## config.mk

```make
export PLATFORM = asap7
export DESIGN_NAME = dcpu16_opfetch
export DESIGN_NICKNAME = d
export VERILOG_FILES = /design/src/rtl/dcpu16_opfetch.sv
export SDC_FILE = /design/constraint.sdc
export NUM_CORES = 1
export LEC_CHECK = 0
export ABC_AREA = 1
export BUFFER_PORTS_ARGS = -buffer_cell BUFx2_ASAP7_75t_R
export CAP_MARGIN = 20
export CORE_ASPECT_RATIO = 1.2
export CORE_MARGIN = 1.5
export CORE_UTILIZATION = 45
export CORNER = TC
export CTS_CLUSTER_DIAMETER = 50
export DETAILED_ROUTE_END_ITERATION = 10
export PLACE_DENSITY = 0.68
export SLEW_MARGIN = 10
export SYNTH_ARGS = -nofsm -noshare
export SYNTH_HDL_FRONTEND = slang
export SYNTH_SLANG_ARGS = --single-unit
```

## constraint.sdc

```tcl
# times in ps, capacitances in fF
create_clock -name clk -period 570 [get_ports clk]
set_input_delay 171 -clock clk [delete_from_list [all_inputs] [get_ports clk]]
set_output_delay 171 -clock clk [all_outputs]
set_load 0.5 [all_outputs]
```

## src/rtl/dcpu16_opfetch.sv

```systemverilog
// dcpu16_opfetch: sequences NOPS operand fields through decode, next-word fetch and memory read
// over a simplified-Wishbone read port; skip mode only steps PC past next-words.
module dcpu16_opfetch #(
    parameter int DW = 16,
    parameter int AW = 16,
    parameter int NOPS = 2
) (
    input  logic                 clk,
    input  logic                 rst,
    input  logic                 ena,
    input  logic                 start,
    input  logic                 skip,
    input  logic [6*NOPS-1:0]    ea,
    input  logic [DW*NOPS-1:0]   rrd,
    input  logic [AW-1:0]        pc_in,
    input  logic [AW-1:0]        sp_in,
    input  logic [DW-1:0]        reg_o,
    output logic [AW-1:0]        ab_adr,
    output logic                 ab_stb,
    output logic                 ab_wre,
    input  logic [DW-1:0]        ab_dti,
    input  logic                 ab_ack,
    output logic [DW*NOPS-1:0]   opr,
    output logic [AW*NOPS-1:0]   opa,
    output logic [NOPS-1:0]      opm,
    output logic [AW-1:0]        pc_out,
    output logic [AW-1:0]        sp_out,
    output logic                 busy,
    output logic                 done
);
    localparam logic [2:0] S_IDLE = 3'd0, S_DEC = 3'd1, S_NXT = 3'd2, S_MRD = 3'd3, S_DONE = 3'd4;
    localparam int KW = NOPS > 1 ? $clog2(NOPS) : 1;

    logic [2:0]    state, fin;
    logic [KW-1:0] k, kn;
    logic [AW-1:0] pc, sp, mem_adr, nadr;
    logic          skp, last, is_nw, is_mem;
    logic [5:0]    fld;
    logic [DW-1:0] rv, imm, nsum;
    logic [5:0]    fa [NOPS];
    logic [DW-1:0] ra [NOPS];
    logic [DW-1:0] opr_r [NOPS];
    logic [AW-1:0] opa_r [NOPS];

    for (genvar g = 0; g < NOPS; g++) begin : g_op
        assign fa[g] = ea[6*g +: 6];
        assign ra[g] = rrd[DW*g +: DW];
        assign opr[DW*g +: DW] = opr_r[g];
        assign opa[AW*g +: AW] = opa_r[g];
    end

    assign fld = fa[k];
    assign rv = ra[k];
    assign last = k == KW'(NOPS - 1);
    assign kn = last ? '0 : k + KW'(1);
    assign fin = last ? S_DONE : S_DEC;
    // next-word fields: 0x10-0x17, 0x1e, 0x1f
    assign is_nw = fld[5:3] == 3'b010 || fld[5:1] == 5'b01111;
    // memory fields without next-word: [reg], POP, PEEK, PUSH
    assign is_mem = fld[5:3] == 3'b001 || (fld[5:2] == 4'b0110 && fld[1:0] != 2'b11);
    assign mem_adr = fld[4] ? (fld[1] ? sp - AW'(1) : sp) : rv[AW-1:0];
    assign imm = fld[5] ? DW'(fld[4:0]) : !fld[4] ? rv : fld[2:0] == 3'd3 ? DW'(sp) :
                 fld[2:0] == 3'd4 ? DW'(pc) : reg_o;
    assign nsum = ab_dti + rv;
    assign nadr = fld[3] ? ab_dti[AW-1:0] : nsum[AW-1:0];
    assign busy = state != S_IDLE;
    assign ab_wre = 1'b0;

    always_ff @(posedge clk) begin
        if (!rst) begin
            state <= S_IDLE;
            k <= '0;
            pc <= '0;
            sp <= '0;
            skp <= 1'b0;
            ab_stb <= 1'b0;
            ab_adr <= '0;
            done <= 1'b0;
            pc_out <= '0;
            sp_out <= '0;
            opm <= '0;
            for (int i = 0; i < NOPS; i++) begin
                opr_r[i] <= '0;
                opa_r[i] <= '0;
            end
        end else if (ena) begin
            done <= 1'b0;
            case (state)
                S_IDLE: if (start) begin
                    state <= S_DEC;
                    k <= '0;
                    pc <= pc_in;
                    sp <= sp_in;
                    skp <= skip;
                end
                S_DEC: begin
                    opr_r[k] <= '0;
                    opa_r[k] <= '0;
                    opm[k] <= 1'b0;
                    if (skp || !(is_nw || is_mem)) begin
                        if (skp && is_nw) pc <= pc + AW'(1);
                        if (!skp) opr_r[k] <= imm;
                        state <= fin;
                        k <= kn;
                    end else if (is_nw) begin
                        state <= S_NXT;
                        ab_stb <= 1'b1;
                        ab_adr <= pc;
                    end else begin
                        state <= S_MRD;
                        ab_stb <= 1'b1;
                        ab_adr <= mem_adr;
                        if (fld == 6'h1a) sp <= sp - AW'(1);
                    end
                end
                S_NXT: if (ab_stb && ab_ack) begin
                    pc <= pc + AW'(1);
                    if (fld == 6'h1f) begin
                        opr_r[k] <= ab_dti;
                        ab_stb <= 1'b0;
                        state <= fin;
                        k <= kn;
                    end else begin
                        ab_adr <= nadr;
                        state <= S_MRD;
                    end
                end
                S_MRD: if (ab_stb && ab_ack) begin
                    opr_r[k] <= ab_dti;
                    opa_r[k] <= ab_adr;
                    opm[k] <= 1'b1;
                    ab_stb <= 1'b0;
                    state <= fin;
                    k <= kn;
                    if (fld == 6'h18) sp <= sp + AW'(1);
                end
                S_DONE: begin
                    done <= 1'b1;
                    pc_out <= pc;
                    sp_out <= sp;
                    state <= S_IDLE;
                end
                default: state <= S_IDLE;
            endcase
        end
    end
endmodule

```

; After elaboration in Yosys (flattened, before gate mapping)
; Memories as Yosys holds them, arrays and structs flattened.
; Cells that the tools add are included.
[totals]
ram_bits = 64
elab_cells = 169
latch_bits = 0
regBits = 89
n_memories = 2
mem_bits_ro = 0
[memory_table]
columns = memory, depth, word_bits, read_ports, rd_clocked_by_memory_dff, wr, line
row1 = opa_r, 2, 16, 2, 0, 2, 43  ; logic [AW-1:0] opa_r [NOPS];
row2 = opr_r, 2, 16, 2, 0, 2, 42  ; logic [DW-1:0] opr_r [NOPS];
[op_classes]
n_lt_le_gt_ge = 3
n_eq_ne = 25
reduce_logical = 28
n_shift = 0
n_addsub = 5
bitwise_logic = 8
multipliers = 0
muxes = 87
div_mod_pow = 0
[ops]
columns = op, count
row1 = two-way mux 16 bit, 30
row2 = case mux 16 bit (3 select lines), 2
row3 = two-way mux 1 bit, 39
row4 = adder 16 x 1 -> 16 bit (second input constant), 2
row5 = case mux 16 bit (2 select lines), 1
row6 = OR reduction 16 bit, 2
row7 = != test 2 bit (second input constant), 12
row8 = == test 6 x 5 -> 1 bit (second input constant), 3
row9 = two-way mux 3 bit, 6
row10 = two-way mux 6 bit, 3
row11 = adder 16 bit, 1
row12 = subtractor 16 x 1 -> 16 bit (second input constant), 1
row13 = == test 3 x 2 -> 1 bit (second input constant), 4
row14 = case mux 3 bit (4 select lines), 1
row15 = AND reduction 6 bit, 2
row16 = nonzero test 3 bit, 4
row17 = AND reduction 8 bit, 1
row18 = AND reduction 7 bit, 1
row19 = == test 3 x 1 -> 1 bit (second input constant), 2
row20 = == test 3 bit (second input constant), 2
row21 = AND reduction 3 bit, 2
row22 = == test 5 x 4 -> 1 bit (second input constant), 1
row23 = AND reduction 5 bit, 1
row24 = == test 4 x 3 -> 1 bit (second input constant), 1
row25 = other kinds (22), 32

; Longest topological paths before layout
; Gate-level depths: netlist of the first run.
[depth]
depth_word = 20
mapped_depth = 16
ltp_nobuf = 13

; Worst setup path after synthesis of the first run
; No wires, ideal clock.
[synth_timing]
kind = input-to-reg
from = in ea[9]
to = reg pc[10]
setup_slack_ps = 112.3
path_stages = 13
setup_ps = 21.5
arrival_ps = 436.3
cell_sequence = INVx1 OA21x2 BUFx2 NOR2x1 NAND2x1 OAI21x1 OAI21x1 OAI21x1 NOR2x2 INVx3 BUFx4f NAND2x1 AOI21x1
[synth_via]
elab_chain_cells = 11
word_cells_on_any_way = 17
[synth_rtl]
columns = element, line
row1 = from (decl), 13  ; input logic [6*NOPS-1:0] ea,
row2 = two-way mux 6 bit (implied by the code) * (3 in a row), 52  ; assign fld = fa[k];
row3 = == test 4 x 3 -> 1 bit, 60  ; assign is_mem = fld[5:3] == 3'b001 || (fld[5:2] == 4'b0110 && fld[1:0] != 2'b11);
row4 = logical AND 1 bit, 60
row5 = logical OR 1 bit, 60
row6 = logical OR 1 bit, 100  ; if (skp || !(is_nw || is_mem)) begin
row7 = zero test 1 bit, 100
row8 = logical OR 1 bit, 100
row9 = != test 2 bit (no line), n/a
row10 = AND reduction 6 bit (no line) *, n/a
row11 = to (signal assigned), 92  ; pc <= pc_in;
row12 = to (signal assigned), 101  ; if (skp && is_nw) pc <= pc + AW'(1);
row13 = to (signal assigned), 117  ; pc <= pc + AW'(1);
row14 = to (decl), 36  ; logic [AW-1:0] pc, sp, mem_adr, nadr;
; Mark *: on every way between the ends. The rest lies on a longest branch, timed or not. The select of a mux whose other input is x is not followed.
; A chain may end at the register's enable or synchronous reset.

==> run summary, run 1 <==
run status = complete, no violations
Seq pwr share = 30.1%
Max stage delay on crit path = 85 ps
Comb pwr share = 36.7%
Worst Hold Class = register to register
Final Hold Vio Count = 0
I/O pin count = 232
VDD IR max = 3.131 mV
IO buf count = 230
CP max stage cell = AND3x1
sequential share of the synthesized area = 25.31%
Avg Cell Area, Syn = 0.1092 sq um
sw power = 473.4 uW
XOR/XNOR share of the synthesized area = 2.911%
CTS tree = built
max-cap viol count = 0
hold_buf cts = 0
number of global-route vias before repair = 13,360
top sig layer = M5
Synth Warn # = 1
vias per cell = 7.340
Core Util, Final = 52.52%
Seq cells post-synth = 153
core area = 384.7 sq um
post-synth cell types = 39
M3 wire length = 2680 microns
clk_skew = 11.31 ps
global-route wire length before repair = 7525 microns
Num CTS Buffers = 17
wl on M2 = 1685 microns
Compound-Gate Fraction of Synth Area = 35.60%
total gr overflow = 0
DRT Pass-1 Iters = 4
HPWL Detailed = 4154 microns
fin crit period = 481.7 ps
Setup Crit Path Kind = register to register
r2r worst-path depth = 8
DIE AREA = 520.0 sq um
DR WL M4 = 458 microns
WL/cell = 2.570 microns
CTS Buffer Depth = 2
clk root buf = BUFx8
Clock transition at path regs = 17 ps
gpl congestion = 0.6243
hold wc startpoint = opa_r[1][13]
clock sink count = 153
crit end category = register
post-CTS resize count = 0
RSZ-0062 raised after global routing = false
max_slew headroom = 32.31%
H-Tree Depth = 4
Clock power frac = 33.3%
Die W = 21.07 microns
worst hold endpoint = opa_r[1][13]
worst skew pair latency = 84 ps
Simple-Gate Fraction of Synth Area = 24.34%
CP dominant cell by count = AND3x1
antenna viol nets, final = 0
adder-cell share of the synthesized area = 0.1158%
Final period util = 84.51%
final setup violation count = 0
WP data arrival = 540 ps
Iteration-0 DRC Markers = 251
main combinational cell family by area after synthesis = compound AO/OA/AOI/OAI gates
post-CTS setup buffer count = 0
Leak Pwr = 179.7 nW
vias = 14,480
antenna cell count = 0
setup TNS = 0 ps
r2r startpoint = state[0]
area grow syn2layout = 14.61%
crit start category = register
die span in y = 24.68 microns
hold slack = 62.63 ps
largest net degree at the start of global routing = 77
CP Data Required Time = 629 ps
FF-to-FF setup slack = 88 ps
CP max FO = 12
# DRC = 0
mapped cell area = 176.3 sq um
FF-to-FF End = opr_r[0][15]
power density over cell area = 6262 mW/mm^2
share of cells above drive strength 1 = 29.11%
Synth Net Count = 1,729
WL final = 5069 microns
Max Clk Rate = 2076 MHz
Row Count = 79
Post-layout nets = 1,916
worst-path cell chain = INVx1 -> AND3x1 -> AND3x1 -> NAND2x1 -> OR3x1 -> NOR2x1 -> AOI21x1 -> OAI21x1
hold path cells = 2
final slew viol count = 0
gr usage total = 11.58%
Initial Utilization = 45.82%
measured slew at the worst slew-check pin = 216.6 ps
sw frac = 37.42%
Syn Inst Count = 1,614
Power Internal = 791.7 uW
## Yosys cell counts, drive strengths merged
cell    number  area share, %
OA21        60            3.5
AO32         9           0.60
OAI21      133            8.8
OR4          5           0.29
AOI22        3           0.25
OA22        33            2.7
OR2          3           0.15
XOR2        32            2.9
AO21       125            6.2
FA           1           0.12
INV        310            7.7
OAI22        3           0.25
OR3          8           0.40
NAND3        9           0.89
AO22         2           0.15
OA211       36            2.4
AO221        1          0.083
AND5         1          0.066
TIELO        1          0.025
NAND2      221             11
AOI211      15            1.5
NOR2       122            6.1
DFFHQN     153             25
AND2        60            3.0
AND3        26            1.3
BUF         90            4.0
AND4         6           0.36
AOI21      139            9.2
NOR3         7           0.64
## through the flow
stage	cells	cell area, sq um	setup WS (ps)	total power [mW]
global placement	1938	193.2	53.91	0.8477
floorplan	1614	176.3	112.3	0.7700
CTS	1972	202.1	94.40	1.264
detailed placement	1940	193.5	51.31	0.8498
global route	1972	202.1	73.42	1.296
finish	1972	202.1	88.27	1.265
## registers in the layout (all words and copies together) (netlist names)
| name | count |
|---|---|
| skp | 1 |
| sp | 16 |
| opr_r | 32 |
| sp_out | 16 |
| ab_adr | 16 |
| ab_stb | 1 |
| opa_r | 32 |
| state | 3 |
| done | 1 |
| pc | 16 |
| k | 1 |
| pc_out | 16 |
| opm | 2 |
## cells by family (layout without fill, tap and decap cells)
| kind of cell | count (synthesis) | in the layout |
|---|---|---|
| AOI/OAI and AO/OA | 559 | 559 |
| adders and majority gates | 1 | 1 |
| buffers and inverters | 400 | 600 |
| xor gates and xnor gates | 32 | 32 |
| DFF | 153 | 153 |
| other | 1 | 1 |
| and+or+nand+nor | 468 | 468 |
## cell type report
type	instances	area [sq um]
sequential	153	44.64
clock buffer	20	6.299
tie	1	0.04374
multi-input combinational	1060	111.0
tap	158	4.607
inverter	310	13.65
timing repair buffer	258	19.57
fill	2103	182.7
clock inverter	12	2.245
## cells in the final DEF, fill, tap and decap left out, types with 7 or more instances in the layout
cell type | netlist | final
BUFx16f | 0 | 16
AOI211x1 | 15 | 15
NOR3x1 | 7 | 7
AO21x1 | 125 | 125
NAND3x1 | 8 | 8
AND2x2 | 58 | 58
NOR2x1 | 120 | 120
NAND2x1 | 217 | 217
DFFHQNx1 | 153 | 152
INVx1 | 306 | 305
OR3x1 | 8 | 8
BUFx2 | 74 | 230
OAI21x1 | 133 | 133
AO32x1 | 9 | 9
AND3x1 | 26 | 26
OA22x2 | 33 | 33
OA21x2 | 60 | 60
BUFx3 | 12 | 23
AOI21x1 | 139 | 139
OA211x2 | 36 | 36
XOR2x2 | 32 | 32
## metal layers
metal	GRT usage, %	up-vias
M1	-	5568
M2	23.43	7867
M3	25.82	848
M4	3.124	192
M5	3.515	0
M6	0	0
M7	0	-
## power groups by stage
stage	combinational (mW)	clock (mW)	sequential, mW
finish	0.464	0.421	0.380
CTS	0.462	0.422	0.380
global route	0.483	0.432	0.381
global placement	0.458	0	0.389
detailed placement	0.460	0	0.390
floorplan	0.393	0	0.377
## how the worst max path moves through the flow
stage | from | endpoint | slack [ps] | cells after the start
final | state[0] | opr_r[0][15] | 88 | 8
after global routing | state[0] | opr_r[1][14] | 73 | 8
after CTS | state[0] | opr_r[1][6] | 94 | 8
after detailed placement | ea[10] | ab_adr[4] | 51 | 12
after global placement | ea[10] | opr_r[1][15] | 54 | 10
after floorplan | ea[9] | pc[10] | 112 | 13
## critical path: cells and delay by family (launching register included)
family,cells,cell delay [ps]
flip-flops,1,68
AO/OA/AOI/OAI,2,53
AND/OR/NAND/NOR,5,275
buffers and inverters,1,52
(Power assumes the default switching activity.)
==> inputs of run 2 (changes only) <==
Settings changed: ABC_AREA 1 to 0.
Clock period 570 ps to 505 ps, I/O delays scaled along.
==> run 2 against run 1 <==
  * Total power down 4.7%
  * Via count down 6.9%
  * Clock power down 7.8%
  * Sequential share of layout area up 2.9 points
==> run summary, run 2 <==
final setup violation count = 0 (unchanged)
top-count cell post-synth = INVx1
FF-to-FF setup slack = 44 ps (-44 ps)
cell taking the most area after synthesis = DFFHQNx1
antenna cell count = 0 (unchanged)
post-route design area = 178.5 sq um (-12%)
Post-layout nets = 1,624 (-15%)
vias per cell = 8.073 (+10%)
IO buf count = 230 (unchanged)
sw power = 384.8 uW (-19%)
Post-synth top cells = INVx1, AO21x1, DFFHQNx1
WP data arrival = 541 ps (about the same)
largest net degree at the start of global routing = 68 (-12%)
CTS Buffer Depth = 2 (unchanged)
VDD IR max = 2.619 mV (-16%)
Num CTS Buffers = 17 (unchanged)
Syn Inst Count = 1,318 (-18%)
CP max stage cell = DFFHQNx1
HPWL Detailed = 3592 microns (-14%)
Final period util = 91.22% (+6.7 points)
M3 wire length = 2304 microns (-14%)
Power Total = 1.205 mW (-4.7%)
antenna viol nets, final = 0 (unchanged)
post-CTS setup buffer count = 0 (unchanged)
share of cells above drive strength 1 = 43.33% (+14 points)
Iteration-0 DRC Markers = 419 (+67%)
Comb pwr share = 33.8% (-2.9 points)
H-Tree Depth = 4 (unchanged)
hold_buf cts = 0 (unchanged)
crit end category = register
I/O pin count = 232 (unchanged)
crit start category = register
global-route wire length before repair = 6745 microns (-10%)
# DRC = 0 (unchanged)
setup TNS = 0 ps (unchanged)
CTS tree = built
DIE AREA = 463.6 sq um (-11%)
Clock power frac = 32.2% (-1.1 points)
run status = complete, no violations
Area after DPL = 172.0 sq um (-11%)
die span in y = 23.29 microns (-5.6%)
clk_skew = 6.502 ps (-4.807 ps)
Core Util, Final = 53.02% (+0.50 points)
Initial Utilization = 45.85% (about the same)
power density over cell area = 6753 mW/mm^2 (+7.8%)
Final Hold Vio Count = 0 (unchanged)
Power Internal = 820.2 uW (+3.6%)
Leak Pwr = 168.4 nW (-6.3%)
CP Data Required Time = 585 ps (-43 ps)
Worst Hold Class = register to register
largest registers = opa_r x32, opr_r x32
gpl congestion = 0.6028 (-3.4%)
measured slew at the worst slew-check pin = 161.6 ps (-55.04 ps)
share of the synthesized area in the top cell type = 28.90% (+3.6 points)
Synth Warn # = 1 (unchanged)
sw frac = 31.93% (-5.5 points)
final slew viol count = 0 (unchanged)
Max Clk Rate = 2171 MHz (+4.6%)
WL/cell = 2.758 microns (+7.3%)
sequential share of the synthesized area = 28.90% (+3.6 points)
Clock transition at path regs = 17 ps (about the same)
Seq pwr share = 34.0% (+3.9 points)
clk root buf = BUFx4
max_slew headroom = 49.51% (+17 points)
clock sink count = 153 (unchanged)
wl on M2 = 1574 microns (-6.6%)
post-synth cell types = 40 (+2.6%)
total gr overflow = 0 (unchanged)
DRT Pass-1 Iters = 4 (unchanged)
post-CTS resize count = 0 (unchanged)
asr flop ratio synth = 0% (unchanged)
core area = 336.6 sq um (-12%)
RSZ-0062 raised after global routing = false
Setup Crit Path Kind = register to register
commonest non-fill, non-tap cell in the layout = BUFx2
DR WL M4 = 489 microns (+6.8%)
gr usage total = 11.70% (+0.12 points)
Row Count = 74 (-6.3%)
Avg Cell Area, Syn = 0.1171 sq um (+7.2%)
most frequent cells in the layout = BUFx2, INVx1, AO21x1, DFFHQNx1, NAND2x1
vias = 13,470 (-6.9%)
worst skew pair latency = 88 ps (+4 ps)
Max stage delay on crit path = 59 ps (-26 ps)
Synth Flop Type = DFFHQNx1
area grow syn2layout = 15.62%
worst-path cell chain = BUFx3 -> AND2x2 -> AO21x1 -> INVx1 -> FAx1 -> MAJx2 -> MAJx2 -> BUFx3 -> AND4x1 -> OR3x1 -> OA211x2 -> OR4x1 -> AO21x1
number of global-route vias before repair = 12,100 (-9.4%)
Synth area leaders = DFFHQNx1, AO21x1, OA211x2
Synth Net Count = 1,433 (-17%)
WL final = 4603 microns (-9.2%)
max-cap viol count = 0 (unchanged)
fin crit period = 460.7 ps (-21.05 ps)
Seq cells post-synth = 153 (unchanged)
Die W = 19.91 microns (-5.5%)
CP max FO = 24 (+12)
mapped cell area = 154.4 sq um (-12%)
==> run 2: cell families after synthesis <==
logic type,Yosys count,share of synthesized area [%]
flip-flops,153,28.90
adder cells (fa/ha/maj),10,0.8973
AND/OR/NAND/NOR,371,21.87
buffers and inverters,274,10.14
other,1,0.02834
XOR/XNOR,45,4.685
AO/OA/AOI/OAI,464,33.48
==> run 2: area by class of cell <==
type / count / area (sq um)
tie: 1 / 0.04374
fill: 1938 / 158.1
timing repair buffer: 285 / 21.94
sequential: 153 / 44.61
tap: 148 / 4.316
clock inverter: 7 / 1.181
inverter: 161 / 7.057
multi-input combinational: 890 / 94.04
clock buffer: 24 / 5.278
==> run 2: power by group through the flow <==
stage / Clock (mW) / Combinational (mW) / Sequential (mW)
2_1_floorplan: 0 / 0.342 / 0.412
3_3_place_gp: 0 / 0.402 / 0.423
3_5_place_dp: 0 / 0.404 / 0.423
4_1_cts: 0.391 / 0.405 / 0.410
5_1_grt: 0.400 / 0.422 / 0.411
6_report: 0.388 / 0.408 / 0.410
==> run 2: worst paths after layout <==
check	from	to	cells after the start
max	k	ab_adr[12]	13
min	opa_r[0][15]	opa_r[0][15]	2
max reg2reg	k	ab_adr[12]	13
min reg2reg	opa_r[0][15]	opa_r[0][15]	2
==> run 2: worst max-delay path, delay by kind of cell, from the launching register on <==
family	cells	cell delay, ps
flops	1	59
buf+inv	3	79
compound gates	3	88
simple gates	4	119
fa+ha+maj	3	101
==> run 2: metrics by stage <==
stage               std cells  worst slack [ps]  hold slack, ps
floorplan                1318             25.96           64.14
global placement         1638             4.187           69.27
detailed placement       1638           -0.5545           69.70
CTS                      1669             45.05           69.84
global route             1669             32.65           71.25
finish                   1669             44.33           69.70
==> run 2: routing by layer <==
layer,GRT usage (%),vias to the layer above,share of wire (%)
M4,3.280,187,11
M2,24.71,7269,34
M5,3.747,2,5.1
M6,0,0,0
M3,25.02,979,50
M1,-,5037,-
M7,0,-,0
